$ cat src/rtl/branch_rs_if.sv
// Bundle of dispatch, wakeup-broadcast, flush and issue signals for the branch reservation station.
`ifndef SCOREBOARD_SIZE_WIDTH
`define SCOREBOARD_SIZE_WIDTH 5
`endif

interface branch_rs_if;
  logic                              flush_i;
  logic                              enq_valid_i;
  logic                              enq_ready_o;
  logic [63:0]                       enq_pc_i;
  logic [31:0]                       enq_inst_i;
  logic [3:0]                        enq_func_code_i;
  logic [`SCOREBOARD_SIZE_WIDTH-1:0] enq_sid_i;
  logic                              enq_rs1_rdy_i;
  logic                              enq_rs2_rdy_i;
  logic [`SCOREBOARD_SIZE_WIDTH-1:0] enq_rs1_tag_i;
  logic [`SCOREBOARD_SIZE_WIDTH-1:0] enq_rs2_tag_i;
  logic [63:0]                       enq_rs1_value_i;
  logic [63:0]                       enq_rs2_value_i;
  logic                              wb_valid_i;
  logic [`SCOREBOARD_SIZE_WIDTH-1:0] wb_sid_i;
  logic [63:0]                       wb_value_i;
  logic                              branch_valid_o;
  logic [63:0]                       branch_pc_o;
  logic [31:0]                       branch_inst_o;
  logic [`SCOREBOARD_SIZE_WIDTH-1:0] branch_sid_o;
  logic [63:0]                       rs1_value_o;
  logic [63:0]                       rs2_value_o;
  logic [3:0]                        func_code_o;

  modport slave (
    input  flush_i, enq_valid_i, enq_pc_i, enq_inst_i, enq_func_code_i, enq_sid_i,
           enq_rs1_rdy_i, enq_rs2_rdy_i, enq_rs1_tag_i, enq_rs2_tag_i,
           enq_rs1_value_i, enq_rs2_value_i, wb_valid_i, wb_sid_i, wb_value_i,
    output enq_ready_o, branch_valid_o, branch_pc_o, branch_inst_o, branch_sid_o,
           rs1_value_o, rs2_value_o, func_code_o
  );

  modport master (
    output flush_i, enq_valid_i, enq_pc_i, enq_inst_i, enq_func_code_i, enq_sid_i,
           enq_rs1_rdy_i, enq_rs2_rdy_i, enq_rs1_tag_i, enq_rs2_tag_i,
           enq_rs1_value_i, enq_rs2_value_i, wb_valid_i, wb_sid_i, wb_value_i,
    input  enq_ready_o, branch_valid_o, branch_pc_o, branch_inst_o, branch_sid_o,
           rs1_value_o, rs2_value_o, func_code_o
  );
endinterface

$ cat src/rtl/branch_rs.sv
// In-order branch reservation station: circular queue with operand wakeup, issuing from head only.
// Optional macro BRANCH_RS_WAKEUP_BYPASS_EN lets a same-cycle broadcast complete the head's operands.
`ifndef SCOREBOARD_SIZE_WIDTH
`define SCOREBOARD_SIZE_WIDTH 5
`endif

module branch_rs #(
  parameter int DEPTH = 4
) (
  input  logic        clk,
  input  logic        rst_n,
  branch_rs_if.slave  bus
);
  localparam int PTR_W = $clog2(DEPTH);
  localparam int CNT_W = PTR_W + 1;
  localparam int SW    = `SCOREBOARD_SIZE_WIDTH;

  logic [DEPTH-1:0] valid_r;
  logic [PTR_W-1:0] head_r;
  logic [PTR_W-1:0] tail_r;
  logic [CNT_W-1:0] count_r;

  logic [63:0]      pc_r      [DEPTH];
  logic [31:0]      inst_r    [DEPTH];
  logic [3:0]       func_r    [DEPTH];
  logic [SW-1:0]    sid_r     [DEPTH];
  logic [SW-1:0]    rs1_tag_r [DEPTH];
  logic [SW-1:0]    rs2_tag_r [DEPTH];
  logic [63:0]      rs1_val_r [DEPTH];
  logic [63:0]      rs2_val_r [DEPTH];
  logic [DEPTH-1:0] rs1_rdy_r;
  logic [DEPTH-1:0] rs2_rdy_r;

  logic        enq_ready_s;
  logic        enq_fire_s;
  logic        issue_s;
  logic        rs1_hit_s;
  logic        rs2_hit_s;
  logic        head_rs1_ok_s;
  logic        head_rs2_ok_s;
  logic [63:0] head_rs1_val_s;
  logic [63:0] head_rs2_val_s;
  logic        enq_rs1_rdy_s;
  logic        enq_rs2_rdy_s;
  logic [63:0] enq_rs1_val_s;
  logic [63:0] enq_rs2_val_s;

  // Handshake, issue qualification and operand capture for the incoming entry.
  always_comb begin
    enq_ready_s = rst_n & ~bus.flush_i & (count_r < CNT_W'(DEPTH));
    enq_fire_s  = bus.enq_valid_i & enq_ready_s;
`ifdef BRANCH_RS_WAKEUP_BYPASS_EN
    rs1_hit_s = ~rs1_rdy_r[head_r] & bus.wb_valid_i & (bus.wb_sid_i == rs1_tag_r[head_r]);
    rs2_hit_s = ~rs2_rdy_r[head_r] & bus.wb_valid_i & (bus.wb_sid_i == rs2_tag_r[head_r]);
`else
    rs1_hit_s = 1'b0;
    rs2_hit_s = 1'b0;
`endif
    head_rs1_ok_s  = rs1_rdy_r[head_r] | rs1_hit_s;
    head_rs2_ok_s  = rs2_rdy_r[head_r] | rs2_hit_s;
    head_rs1_val_s = rs1_hit_s ? bus.wb_value_i : rs1_val_r[head_r];
    head_rs2_val_s = rs2_hit_s ? bus.wb_value_i : rs2_val_r[head_r];
    issue_s = rst_n & ~bus.flush_i & valid_r[head_r] & head_rs1_ok_s & head_rs2_ok_s;

    // A broadcast landing in the dispatch cycle must not be lost for the new entry.
    enq_rs1_rdy_s = bus.enq_rs1_rdy_i |
                    (bus.wb_valid_i & (bus.wb_sid_i == bus.enq_rs1_tag_i));
    enq_rs2_rdy_s = bus.enq_rs2_rdy_i |
                    (bus.wb_valid_i & (bus.wb_sid_i == bus.enq_rs2_tag_i));
    enq_rs1_val_s = bus.enq_rs1_rdy_i ? bus.enq_rs1_value_i : bus.wb_value_i;
    enq_rs2_val_s = bus.enq_rs2_rdy_i ? bus.enq_rs2_value_i : bus.wb_value_i;
  end

  assign bus.enq_ready_o    = enq_ready_s;
  assign bus.branch_valid_o = issue_s;
  assign bus.branch_pc_o    = pc_r[head_r];
  assign bus.branch_inst_o  = inst_r[head_r];
  assign bus.branch_sid_o   = sid_r[head_r];
  assign bus.func_code_o    = func_r[head_r];
  assign bus.rs1_value_o    = head_rs1_val_s;
  assign bus.rs2_value_o    = head_rs2_val_s;

  // Queue control: valid bits, wrapping pointers and occupancy; reset and flush both empty it.
  always_ff @(posedge clk) begin
    if (!rst_n || bus.flush_i) begin
      valid_r <= '0;
      head_r  <= '0;
      tail_r  <= '0;
      count_r <= '0;
    end else begin
      if (issue_s) begin
        valid_r[head_r] <= 1'b0;
        head_r          <= head_r + PTR_W'(1);
      end
      if (enq_fire_s) begin
        valid_r[tail_r] <= 1'b1;
        tail_r          <= tail_r + PTR_W'(1);
      end
      count_r <= count_r + CNT_W'(enq_fire_s) - CNT_W'(issue_s);
    end
  end

  // Entry payload: written on enqueue, operands woken by the result broadcast; never reset.
  always_ff @(posedge clk) begin
    for (int i = 0; i < DEPTH; i++) begin
      if (enq_fire_s && (tail_r == PTR_W'(i))) begin
        pc_r[i]      <= bus.enq_pc_i;
        inst_r[i]    <= bus.enq_inst_i;
        func_r[i]    <= bus.enq_func_code_i;
        sid_r[i]     <= bus.enq_sid_i;
        rs1_tag_r[i] <= bus.enq_rs1_tag_i;
        rs2_tag_r[i] <= bus.enq_rs2_tag_i;
        rs1_rdy_r[i] <= enq_rs1_rdy_s;
        rs2_rdy_r[i] <= enq_rs2_rdy_s;
        rs1_val_r[i] <= enq_rs1_val_s;
        rs2_val_r[i] <= enq_rs2_val_s;
      end else begin
        if (valid_r[i] && !rs1_rdy_r[i] && bus.wb_valid_i && (bus.wb_sid_i == rs1_tag_r[i])) begin
          rs1_rdy_r[i] <= 1'b1;
          rs1_val_r[i] <= bus.wb_value_i;
        end
        if (valid_r[i] && !rs2_rdy_r[i] && bus.wb_valid_i && (bus.wb_sid_i == rs2_tag_r[i])) begin
          rs2_rdy_r[i] <= 1'b1;
          rs2_val_r[i] <= bus.wb_value_i;
        end
      end
    end
  end
endmodule

$ cat src/flat_wrapper.sv
// flat-port wrapper written by rule: the top's interface ports become plain ports
module branch_rs_flat 
#(
  parameter int DEPTH = 4
)
  (clk, rst_n, bus_flush_i, bus_enq_valid_i, bus_enq_pc_i, bus_enq_inst_i, bus_enq_func_code_i, bus_enq_sid_i, bus_enq_rs1_rdy_i, bus_enq_rs2_rdy_i, bus_enq_rs1_tag_i, bus_enq_rs2_tag_i, bus_enq_rs1_value_i, bus_enq_rs2_value_i, bus_wb_valid_i, bus_wb_sid_i, bus_wb_value_i, bus_enq_ready_o, bus_branch_valid_o, bus_branch_pc_o, bus_branch_inst_o, bus_branch_sid_o, bus_rs1_value_o, bus_rs2_value_o, bus_func_code_o);
  branch_rs_if bus_i ();
  input  logic clk;
  input  logic rst_n;
  input wire logic [$bits(bus_i.flush_i)-1:0] bus_flush_i;
  input wire logic [$bits(bus_i.enq_valid_i)-1:0] bus_enq_valid_i;
  input wire logic [$bits(bus_i.enq_pc_i)-1:0] bus_enq_pc_i;
  input wire logic [$bits(bus_i.enq_inst_i)-1:0] bus_enq_inst_i;
  input wire logic [$bits(bus_i.enq_func_code_i)-1:0] bus_enq_func_code_i;
  input wire logic [$bits(bus_i.enq_sid_i)-1:0] bus_enq_sid_i;
  input wire logic [$bits(bus_i.enq_rs1_rdy_i)-1:0] bus_enq_rs1_rdy_i;
  input wire logic [$bits(bus_i.enq_rs2_rdy_i)-1:0] bus_enq_rs2_rdy_i;
  input wire logic [$bits(bus_i.enq_rs1_tag_i)-1:0] bus_enq_rs1_tag_i;
  input wire logic [$bits(bus_i.enq_rs2_tag_i)-1:0] bus_enq_rs2_tag_i;
  input wire logic [$bits(bus_i.enq_rs1_value_i)-1:0] bus_enq_rs1_value_i;
  input wire logic [$bits(bus_i.enq_rs2_value_i)-1:0] bus_enq_rs2_value_i;
  input wire logic [$bits(bus_i.wb_valid_i)-1:0] bus_wb_valid_i;
  input wire logic [$bits(bus_i.wb_sid_i)-1:0] bus_wb_sid_i;
  input wire logic [$bits(bus_i.wb_value_i)-1:0] bus_wb_value_i;
  output wire logic [$bits(bus_i.enq_ready_o)-1:0] bus_enq_ready_o;
  output wire logic [$bits(bus_i.branch_valid_o)-1:0] bus_branch_valid_o;
  output wire logic [$bits(bus_i.branch_pc_o)-1:0] bus_branch_pc_o;
  output wire logic [$bits(bus_i.branch_inst_o)-1:0] bus_branch_inst_o;
  output wire logic [$bits(bus_i.branch_sid_o)-1:0] bus_branch_sid_o;
  output wire logic [$bits(bus_i.rs1_value_o)-1:0] bus_rs1_value_o;
  output wire logic [$bits(bus_i.rs2_value_o)-1:0] bus_rs2_value_o;
  output wire logic [$bits(bus_i.func_code_o)-1:0] bus_func_code_o;
  assign bus_i.flush_i = bus_flush_i;
  assign bus_i.enq_valid_i = bus_enq_valid_i;
  assign bus_i.enq_pc_i = bus_enq_pc_i;
  assign bus_i.enq_inst_i = bus_enq_inst_i;
  assign bus_i.enq_func_code_i = bus_enq_func_code_i;
  assign bus_i.enq_sid_i = bus_enq_sid_i;
  assign bus_i.enq_rs1_rdy_i = bus_enq_rs1_rdy_i;
  assign bus_i.enq_rs2_rdy_i = bus_enq_rs2_rdy_i;
  assign bus_i.enq_rs1_tag_i = bus_enq_rs1_tag_i;
  assign bus_i.enq_rs2_tag_i = bus_enq_rs2_tag_i;
  assign bus_i.enq_rs1_value_i = bus_enq_rs1_value_i;
  assign bus_i.enq_rs2_value_i = bus_enq_rs2_value_i;
  assign bus_i.wb_valid_i = bus_wb_valid_i;
  assign bus_i.wb_sid_i = bus_wb_sid_i;
  assign bus_i.wb_value_i = bus_wb_value_i;
  assign bus_enq_ready_o = bus_i.enq_ready_o;
  assign bus_branch_valid_o = bus_i.branch_valid_o;
  assign bus_branch_pc_o = bus_i.branch_pc_o;
  assign bus_branch_inst_o = bus_i.branch_inst_o;
  assign bus_branch_sid_o = bus_i.branch_sid_o;
  assign bus_rs1_value_o = bus_i.rs1_value_o;
  assign bus_rs2_value_o = bus_i.rs2_value_o;
  assign bus_func_code_o = bus_i.func_code_o;
  branch_rs #(.DEPTH(DEPTH)) u_core (.clk(clk), .rst_n(rst_n), .bus(bus_i));
endmodule
$ cat config.mk
export PLATFORM = asap7
export DESIGN_NAME = branch_rs_flat
export DESIGN_NICKNAME = d
export VERILOG_FILES = /design/src/rtl/branch_rs_if.sv /design/src/rtl/branch_rs.sv /design/src/flat_wrapper.sv
export SDC_FILE = /design/constraint.sdc
export NUM_CORES = 1
export LEC_CHECK = 0
export BUFFER_PORTS_ARGS = -buffer_cell BUFx2_ASAP7_75t_R
export CAP_MARGIN = 15
export CORE_ASPECT_RATIO = 0.75
export CORE_MARGIN = 1
export CORE_UTILIZATION = 35
export CORNER = WC
export CTS_CLUSTER_SIZE = 16
export DETAILED_ROUTE_END_ITERATION = 12
export GPL_TIMING_DRIVEN = 1
export HOLD_SLACK_MARGIN = 3.0
export PLACE_DENSITY = 0.61
export RECOVER_POWER = 25
export SYNTH_ARGS = -nofsm -noshare
export SYNTH_HDL_FRONTEND = slang
export SYNTH_SLANG_ARGS = --single-unit
$ cat constraint.sdc
# times in ps, capacitances in fF
create_clock -name clk -period 580 [get_ports clk]
set_clock_uncertainty 5 [all_clocks]
set_input_delay 29 -clock clk [delete_from_list [all_inputs] [get_ports clk]]
set_output_delay 29 -clock clk [all_outputs]
set_load 5 [all_outputs]
==> results of run 1 <==
==> repair_timing <==
item,CTS,global route
hold buffers,923,0
resized for setup,286,216
gates cloned,32,31
hold endpoints to repair,993,0
pin swaps,39,62
setup endpoints to repair,231,198
setup buffers,14,21
==> worst min-delay path: stages <==
cell     delay, ps
BUFx2           22
AND2x2          29
AO21x1          33
AND3x1          27
AO221x1         32
==> registers in the layout, indices dropped and copies added (netlist names), named ones only <==
register          cells
u_core.rs1_rdy_r      4
u_core.func_r        16
u_core.inst_r       128
u_core.rs2_rdy_r      4
u_core.rs2_tag_r     20
u_core.tail_r         2
u_core.rs2_val_r    256
u_core.rs1_val_r    256
u_core.head_r         2
u_core.rs1_tag_r     20
u_core.count_r        3
u_core.sid_r         20
u_core.valid_r        4
u_core.pc_r         256
==> through the flow <==
stage | instances | setup slack (ps) | hold slack (ps)
2_1_floorplan | 5639 | 27.04 | 36.73
3_3_place_gp | 6295 | 9.918 | 69.41
3_5_place_dp | 6295 | 17.49 | 69.51
4_1_cts | 7353 | -14.25 | 3.410
5_1_grt | 7401 | -42.42 | 13.53
6_report | 7401 | -33.85 | 17.31
==> cell usage after synthesis, types with 2 or more instances <==
library cell and instances:
AO21x1 1057, DFFHQNx1 993, INVx1 744, AND2x2 641, NOR2x1 489, BUFx2 474
AO221x1 328, NAND2x1 243, OA211x2 237, AO222x2 157, AND3x1 72, BUFx3 37
XOR2x2 31, AO221x2 27, AND4x1 15, OA21x2 14, XNOR2x2 13, BUFx12f 7
AND5x1 6, OR3x1 6, AOI211x1 5, NOR2x2 5, AOI21x1 4, OAI21x1 4
AND2x4 3, XOR2x1 3, AND4x2 2, BUFx4f 2, NAND3x1 2, OA22x2 2
OR2x2 2, OR4x1 2, OR5x1 2
==> where the power goes <==
part | leakage, nW | internal, mW | switching [mW]
clock network | 736 | 0.983 | 0.604
registers | 2840 | 1.99 | 0.135
logic | 8560 | 0.598 | 0.514
total | 12100 | 3.57 | 1.25
==> final cells by class <==
| cell class | count | area, um^2 | share of cell area, % |
|---|---|---|---|
| clock buffers | 83 | 31.78 | 3.669 |
| well taps | 431 | 12.57 | 1.451 |
| clock inverters | 6 | 1.954 | 0.2255 |
| multi-input cells | 3381 | 344.3 | 39.74 |
| repair inverters | 1 | 0.1166 | 0.01346 |
| repair buffers | 1762 | 153.4 | 17.70 |
| inverters | 744 | 32.70 | 3.775 |
| flip-flops and latches | 993 | 289.6 | 33.43 |
==> cells by family (layout without fill, tap and decap cells) <==
kind of cell | count (synthesis) | count (layout) | share of synthesized area, %
AOI/OAI and AO/OA | 1837 | 1837 | 28.84
and+or+nand+nor | 1495 | 1495 | 18.75
buffers and inverters | 1265 | 2596 | 10.27
DFF | 993 | 993 | 41.01
xor gates and xnor gates | 48 | 48 | 1.099
adders and majority gates | 1 | 1 | 0.02891
==> routing by layer <==
layer  vias up  GRT usage (%)  wire length [um]
M3        4536          22.09             10020
M6           2        0.07243                16
M5          14          2.032               632
M1       21700              -                 -
M7           -        0.04787                11
M4         611          3.653              3082
M2       32290          28.22              8476
==> worst min path at each step <==
stage,to,from
after detailed placement,u_core.inst_r[1][20],bus_enq_inst_i[20]
after global routing,u_core.rs1_val_r[1][58],bus_wb_value_i[58]
after floorplan,u_core.rs1_tag_r[0][0],bus_enq_rs1_tag_i[0]
final,u_core.rs2_val_r[2][28],bus_enq_rs2_value_i[28]
after global placement,u_core.pc_r[1][31],bus_enq_pc_i[31]
after CTS,u_core.rs2_val_r[2][58],bus_enq_rs2_value_i[58]
==> layout by cell type (no fill, tap or decap), drive strengths merged <==
master / count
BUF: 1845
AO21: 1057
DFFHQN: 993
INV: 747
AND2: 645
NOR2: 494
AO221: 355
NAND2: 244
OA211: 237
AO222: 157
AND3: 72
XOR2: 34
AND4: 17
OA21: 14
XNOR2: 14
AND5: 7
OR3: 6
AOI211: 5
OAI21: 4
AOI21: 4
CKINVDC: 4
OR4: 3
OR2: 2
OR5: 2
NAND3: 2
OA22: 2
NOR3: 1
AO211: 1
AOI22: 1
FA: 1
==> reports/results.ini, run 1 <==
[sta]
maxSlewHeadroom_pct = -32.99
timing.final.crit_share_pct = 105.8
rsz0062_at_grt = true
fmax_ghz = 1.629
finalSetupTns_ps = -369.7
timing_hold_violations_final = 0
fin_ws_ps = -33.85
fin_crit_ps = 613.9
tightest_slew_ps = 425.6
finalSetupViolCount = 36
drv_slew = 40

[setup_path]
r2r_end = u_core.rs2_val_r[2][52]
crit_arrival_ps = 716
criticalPathCategory = reg2reg
crit_path_frequent_cell = BUFx2
path_buf_inv = 3
reg2reg_depth = 7
crit_start = u_core.count_r[2]
crit_family = simple AND/OR/NAND/NOR gates
crit_chain = INVx1 > NOR2x1 > NAND2x1 > BUFx2 > AND2x6 > AO221x1 > BUFx2
cp_slowest_cell = AO221x1
cpPeakStageDelay_ps = 104
end_kind = flop
worstReg2RegStart = u_core.count_r[2]
worstPathMaxFanout = 64
rrSetupSlack_ps = -34
endpoint = u_core.rs2_val_r[2][52]
cp.depth = 7
cp.required_ps = 682
start_kind = flop

[placed_design]
dpl_cell_area_um2 = 738.9
numPortBuffers = 553
place_congestion = 0.5658
hpwl_mm = 13.31

[flow_run]
drv_cap = 0

[grt]
grt_first_pass_wirelength_mm = 31.37
grt_pass1_vias = 51990
grt_usage_pct = 11.47
grt_max_degree = 99
grt.overflow.total = 0

[cts]
clockRootBuffer = BUFx16f
tritoncts = done
cts_buffers = 72
clock_latency_ps = 133
cts.sinks = 993
htreeDepth = 3
clkTransAtPathRegs_ps = 20
clk_path_buf_depth = 3

[floorplanning]
core-area_mm2 = 0.001999
fp.dieW_um = 53.86
dieArea_mm2 = 0.002203
boundaryPins = 554
rows = 143
start_util_pct = 35.31
die_y_um = 40.90

[final_layout]
drive_gt1_share_pct = 43.10
fillers = 9509
finalInstanceArea_um2 = 866.4
finalNetCount = 7275
num_antenna_cells = 0
synthToLayoutAreaGrowth_pct = 22.70
fin_util_pct = 43.33

[routing]
wirelength_mm = 22.24
firstDrtPassIters = 5
drt_iter0_markers = 1688
post-route-drc-count = 0
dr_total_vias = 59160
drt-vias-per-instance = 7.993
wl_per_cell_um = 3.005
drtAntennaViolNets = 0

[synthesis]
synth_top_area_share_pct = 41.01
yosys_warnings = 1
async_reset_ff_share_pct = 0
syn_area_um2 = 706.1
synth_ff_type = DFFHQNx1
yosysSeqAreaShare_pct = 41.01
yosys.area.top_type = DFFHQNx1
synth.avg_cell_area_um2 = 0.1252
synthTopCellsByArea = DFFHQNx1 41%, AO21x1 13%, AND2x2 7.9%
synthCells = 5639
ys_ff_latch = 993
synth_cell_types = 43
syn_nets = 5959

[power_and_ir_drop]
total_power_mw = 4.837
ir_drop_uv = 3683
power_density_mw_per_mm2 = 5583
power_leakage_nw = 12140

[status]
violations = max-slew violations, negative setup slack
status = finished, violations left

[hold_path]
holdPathStages = 5
hp-class = in2reg

Power figures use the tool's default switching activity.
==> inputs of run 2 (changes only) <==
Settings changed: CELL_PAD_IN_SITES_DETAIL_PLACEMENT set to 1, CELL_PAD_IN_SITES_GLOBAL_PLACEMENT set to 1, MAX_ROUTING_LAYER set to M5, PLACE_DENSITY 0.61 to 0.71, SETUP_SLACK_MARGIN set to 20.0.
==> run 2 against run 1 <==
Against the previous run:
- the flow finishes with violations (negative setup slack)
- die area unchanged
- worst hold slack lost 0.46 ps
- clock power about the same
- via count fell by 0.83%
- sequential power about the same
- register-to-register slack improved by 26 ps
- total power grew 0.68%
==> reports/results.ini, run 2 (same netlist as run 1, synthesis figures left out) <==
[power_and_ir_drop]
p_sw_mw = 1.257  ; +0.30%
ir_drop_uv = 3281  ; -11%
total_power_mw = 4.870  ; +0.68%
p_comb_share_pct = 23.0  ; -0.2 points
power_leakage_nw = 11710  ; -3.5%
p_seq_share_pct = 43.7  ; -0.3 points
p_int_mw = 3.601  ; +0.83%
power_switching_share_pct = 25.81  ; -0.10 points
power_density_mw_per_mm2 = 5708  ; +2.2%
clkPwrFrac_pct = 33.3  ; +0.5 points

[sta]
fin_ws_ps = -8.179  ; +25.67 ps
tightest_slew_ps = 304.8  ; -120.8 ps
whs_ps = 16.85  ; -0.4583 ps
rsz0062_at_grt = true
fin_crit_ps = 588.2  ; -25.67 ps
timing_hold_violations_final = 0  ; unchanged
drv_slew = 0  ; -100%
timing.final.crit_share_pct = 101.4  ; -4.4 points
maxSlewHeadroom_pct = 4.760  ; +38 points
finalSetupViolCount = 23  ; -36%
fmax_ghz = 1.700  ; +4.4%

[final_layout]
seq_area_um2 = 289.6  ; unchanged
top_regs = u_core.pc_r: 256 flops, u_core.rs1_val_r: 256 flops, u_core.rs2_val_r: 256 flops
fillers = 12510  ; +32%
synthToLayoutAreaGrowth_pct = 20.83
fin_util_pct = 42.67  ; -0.66 points
multiInputGateArea_um2 = 343.6  ; -0.19%
layout_commonest_cell = BUFx2
finalNetCount = 7206  ; -0.95%
drive_gt1_share_pct = 42.43  ; -0.67 points
num_antenna_cells = 0  ; unchanged
mostFrequentLayoutCells = 1385 x BUFx2, 1053 x AO21x1, 991 x DFFHQNx1
finalInstanceArea_um2 = 853.2  ; -1.5%

[grt]
grt_first_pass_wirelength_mm = 32.91  ; +4.9%
grt.m2_usage_pct = 28.59  ; +0.38 points
globalRoutem3Util_pct = 23.65  ; +1.6 points
grt_usage_pct = 15.59  ; +4.1 points
grt.overflow.total = 0  ; unchanged
grt_pass1_vias = 54590  ; +5.0%
grt_max_degree = 69  ; -30%
grt_use_m4_pct = 3.895  ; +0.24 points
top_usage_layer = M2

[setup_path]
crit_chain = XOR2x2 > AND5x1 > AND4x1 > AND2x2 > BUFx5 > AO221x1 > BUFx2
reg2reg_depth = 7  ; unchanged
start_kind = flop
cpPeakStageDelay_ps = 98  ; -6 ps
crit_arrival_ps = 690  ; -25 ps
cp.required_ps = 682  ; about the same
r2r_end = u_core.rs2_val_r[0][11]
criticalPathCategory = reg2reg
worstReg2RegStart = u_core.rs2_tag_r[0][2]
crit_start = u_core.rs2_tag_r[0][2]
end_kind = flop
cp_slowest_cell = AND2x2
rrSetupSlack_ps = -8  ; +26 ps
endpoint = u_core.rs2_val_r[0][11]
worstPathMaxFanout = 18  ; -72%

[cts]
clk_path_buf_depth = 3  ; unchanged
clockRootBuffer = BUFx16f
cts.sinks = 993  ; unchanged
cts_buffers = 72  ; unchanged
clock_latency_ps = 134  ; +2 ps
clkTransAtPathRegs_ps = 19  ; about the same
tritoncts = done
htreeDepth = 3  ; unchanged

[floorplanning]
start_util_pct = 35.31  ; unchanged
fp.dieW_um = 53.86  ; unchanged
dieArea_mm2 = 0.002203  ; unchanged
core-area_mm2 = 0.001999  ; unchanged
rows = 143  ; unchanged
boundaryPins = 554  ; unchanged
die_y_um = 40.90  ; unchanged

[routing]
drt-vias-per-instance = 8.002  ; +0.11%
dr_total_vias = 58670  ; -0.83%
post-route-drc-count = 0  ; unchanged
wl_per_cell_um = 3.107  ; +3.4%
wirelength_mm = 22.78  ; +2.4%
drt_iter0_markers = 1596  ; -5.5%
firstDrtPassIters = 5  ; unchanged
drtAntennaViolNets = 0  ; unchanged

[flow_run]
drv_cap = 0  ; unchanged

[status]
status = finished, violations left
violations = negative setup slack

[hold_path]
hp-class = in2reg

[placed_design]
place_congestion = 0.6133  ; +8.4%
numPortBuffers = 553  ; unchanged
hpwl_mm = 13.86  ; +4.1%
dpl_cell_area_um2 = 742.0  ; +0.43%

[run 2: cell types whose count changed in the layout (fill, tap and decap cells not counted), sizes merged]
cell / previous run / this run
BUF: 1845 / 1778
INV: 747 / 748
CKINVDC: 4 / 1
[run 2: worst min path at each step]
| stage | start | to | slack, ps | cells after the start |
|---|---|---|---|---|
| floorplan | bus_enq_rs1_tag_i[0] | u_core.rs1_tag_r[0][0] | 37 | 1 |
| global placement | bus_enq_inst_i[30] | u_core.inst_r[2][30] | 69 | 2 |
| detailed placement | bus_enq_pc_i[30] | u_core.pc_r[1][30] | 69 | 2 |
| CTS | bus_enq_rs2_value_i[26] | u_core.rs2_val_r[3][26] | 3 | 5 |
| global route | bus_enq_rs1_value_i[62] | u_core.rs1_val_r[1][62] | 9 | 4 |
| finish | bus_wb_value_i[39] | u_core.rs2_val_r[1][39] | 17 | 4 |
[run 2: critical path: cells and delay by family, from the launching register on]
kind                      cells  cell delay [ps]
xor gates and xnor gates      1               57
DFF                           1               90
AOI/OAI and AO/OA             1               53
and+or+nand+nor               3              235
buffers and inverters         2              113
[run 2: per-stage QoR]
| step | TNS (ps) | setup WS, ps | instances |
|---|---|---|---|
| 2_1_floorplan | 0 | 27.04 | 5639 |
| 3_3_place_gp | 0 | 17.02 | 6317 |
| 3_5_place_dp | 0 | 10.53 | 6317 |
| 4_1_cts | -243.0 | -11.08 | 7323 |
| 5_1_grt | -2164 | -23.58 | 7332 |
| 6_report | -88.82 | -8.179 | 7332 |
[run 2: metal layers]
layer,up-vias,routed length (um),share of wire [%]
M3,3852,10470,46
M1,21560,-,-
M4,590,2677,12
M2,32660,8900,39
M6,0,0,0
M7,-,0,0
M5,0,732,3.2
[run 2: repair_timing]
item / 4_1_cts / 5_1_grt
gates resized for setup: 248 / 79
hold buffers: 902 / 0
setup endpoints to repair: 235 / 283
hold endpoints to repair: 993 / 0
setup buffers: 7 / 2
pin swaps: 33 / 13
gates cloned: 8 / 7
[run 2: layout make-up]
type / count / area share [%]
well taps: 431 / 1.473
multi-input cells: 3381 / 40.27
repair buffers: 1693 / 16.49
inverters: 744 / 3.835
flip-flops and latches: 993 / 33.95
clock buffers: 85 / 3.893
repair inverters: 1 / 0.01367
clock inverters: 4 / 0.07861
[run 2: power groups by stage]
stage | logic [mW] | clock network, mW | registers, mW
detailed placement | 0.960 | 0 | 2.18
CTS | 1.11 | 1.63 | 2.13
finish | 1.12 | 1.62 | 2.13
global placement | 0.952 | 0 | 2.17
global route | 1.17 | 1.68 | 2.14
floorplan | 0.752 | 0 | 2.16
==> inputs of run 3 (changes only) <==
Settings changed: CELL_PAD_IN_SITES_DETAIL_PLACEMENT 1 to 0.
==> run 3 against run 2 <==
Against the previous run:
- the flow finishes with violations (max-slew violations, negative setup slack)
- die area unchanged
- combinational power about the same
- sequential share of layout area up 0.21 points
- final cell count is 0.14% lower
- routed wire length is 6.1% lower
- largest cell class unchanged
==> reports/results.ini, run 3 (same netlist as run 1, synthesis figures left out) <==
[cts]
clock_latency_ps = 134  ; about the same
tritoncts = done
cts.sinks = 993  ; unchanged
cts_buffers = 72  ; unchanged
clkTransAtPathRegs_ps = 21  ; +2 ps
clockRootBuffer = BUFx16f
htreeDepth = 3  ; unchanged
clk_path_buf_depth = 3  ; unchanged

[floorplanning]
core-area_mm2 = 0.001999  ; unchanged
fp.dieW_um = 53.86  ; unchanged
start_util_pct = 35.31  ; unchanged
die_y_um = 40.90  ; unchanged
boundaryPins = 554  ; unchanged
rows = 143  ; unchanged
dieArea_mm2 = 0.002203  ; unchanged

[routing]
drt-vias-per-instance = 7.847  ; -1.9%
post-route-drc-count = 0  ; unchanged
wirelength_mm = 21.39  ; -6.1%
drtAntennaViolNets = 0  ; unchanged
wl_per_cell_um = 2.921  ; -6.0%
dr_total_vias = 57460  ; -2.1%
drt_iter0_markers = 1806  ; +13%
firstDrtPassIters = 5  ; unchanged

[grt]
grt_pass1_vias = 50990  ; -6.6%
grt.overflow.total = 0  ; unchanged
grt_usage_pct = 14.62  ; -0.97 points
grt_max_degree = 66  ; -4.3%
grt_first_pass_wirelength_mm = 30.85  ; -6.3%

[final_layout]
finalNetCount = 7196  ; -0.14%
top_regs = u_core.pc_r: 256 flops, u_core.rs1_val_r: 256 flops, u_core.rs2_val_r: 256 flops
finalInstanceArea_um2 = 848.0  ; -0.60%
synthToLayoutAreaGrowth_pct = 20.10
drive_gt1_share_pct = 42.29  ; -0.14 points
mostFrequentLayoutCells = 1454 x BUFx2, 1057 x AO21x1, 991 x DFFHQNx1
fin_util_pct = 42.41  ; -0.26 points
layout_commonest_cell = BUFx2
finalNonFillerCells = 7322  ; -0.14%
num_antenna_cells = 0  ; unchanged

[placed_design]
place_congestion = 0.6133  ; unchanged
placed_cells = 6317  ; unchanged
numPortBuffers = 553  ; unchanged
place_ws_ps = 18.53  ; +8.001 ps
dpl_cell_area_um2 = 742.0  ; unchanged
hpwl_mm = 13.32  ; -3.9%

[flow_run]
drv_cap = 0  ; unchanged

[sta]
whs_ps = 18.90  ; +2.042 ps
drv_slew = 15  ; +15
timing.final.crit_share_pct = 100.9  ; -0.48 points
fin_crit_ps = 585.4  ; -2.803 ps
maxSlewHeadroom_pct = -1.514  ; -6.3 points
timing_hold_violations_final = 0  ; unchanged
fmax_ghz = 1.708  ; +0.48%
rsz0062_at_grt = true
finalSetupViolCount = 5  ; -78%
tightest_slew_ps = 324.8  ; +20.08 ps
fin_ws_ps = -5.375  ; +2.803 ps

[setup_path]
worstPathMaxFanout = 63  ; +45
end_kind = output port
cp.required_ps = 546  ; -136 ps
criticalPathCategory = reg2out
crit_arrival_ps = 551  ; -139 ps
reg2reg_depth = 7  ; unchanged
start_kind = flop
worstReg2RegStart = u_core.rs2_tag_r[2][0]
rrSetupSlack_ps = -2  ; +7 ps
r2r_end = u_core.rs2_val_r[2][52]

[status]
violations = max-slew violations, negative setup slack
status = finished, violations left

[hold_path]
hold_end = u_core.rs2_val_r[0][45]
holdPathStages = 4  ; unchanged
hp-class = in2reg
worst_hold_startpoint = bus_wb_value_i[45]

[power_and_ir_drop]
power_leakage_nw = 11530  ; -1.6%
ir_drop_uv = 3159  ; -3.7%
power_density_mw_per_mm2 = 5691  ; -0.30%

## run 3: area by class of cell
| cell class | instances | area [um^2] |
|---|---|---|
| fill | 9789 | 1151 |
| multi-input combinational | 3381 | 343.6 |
| timing repair buffer | 1682 | 135.7 |
| tap | 431 | 12.57 |
| sequential | 993 | 289.6 |
| clock buffer | 85 | 32.94 |
| timing repair inverter | 2 | 0.1750 |
| clock inverter | 4 | 0.6998 |
| inverter | 744 | 32.72 |
## run 3: worst max-delay path: stages, from the launching register on
cell and delay, ps:
DFFHQNx3 117, BUFx2 45, BUFx6f 41, AO21x1 85, BUFx2 52
## run 3: how the worst max path moves through the flow
stage                                 from                   to  slack, ps
after CTS                             flop  bus_branch_pc_o[13]        -11
after global routing                  flop  bus_branch_pc_o[13]        -22
after global placement    u_core.head_r[0]    u_core.count_r[2]         17
after floorplan           u_core.head_r[1]    u_core.count_r[2]         27
after detailed placement  u_core.head_r[0]    u_core.count_r[2]         19
final                                 flop  bus_rs1_value_o[55]         -5
## run 3: timing repair
action                     in CTS  in global routing
pin swaps                      14                  1
gates cloned                    6                  3
hold endpoints to repair      993                  0
gates resized for setup       154                 38
setup endpoints to repair     234                278
hold buffers                  895                  0
setup buffers                  12                  0
## run 3: metrics by stage
stage          setup TNS [ps]  power (mW)
2_1_floorplan               0       2.915
3_3_place_gp                0       3.126
3_5_place_dp                0       3.131
4_1_cts                -366.2       4.833
5_1_grt                 -1954       4.946
6_report               -13.26       4.826
## run 3: metal layers
metal	wire, um	track usage, %
M2	8579	28.14
M3	9605	21.55
M4	2589	3.181
M5	612	2.049
M6	0	-
M7	0	-
## run 3: power breakdown
group / internal, mW / switching [mW] / total, mW
logic: 0.576 / 0.508 / 1.09
clock network: 1.01 / 0.594 / 1.61
registers: 1.99 / 0.133 / 2.13
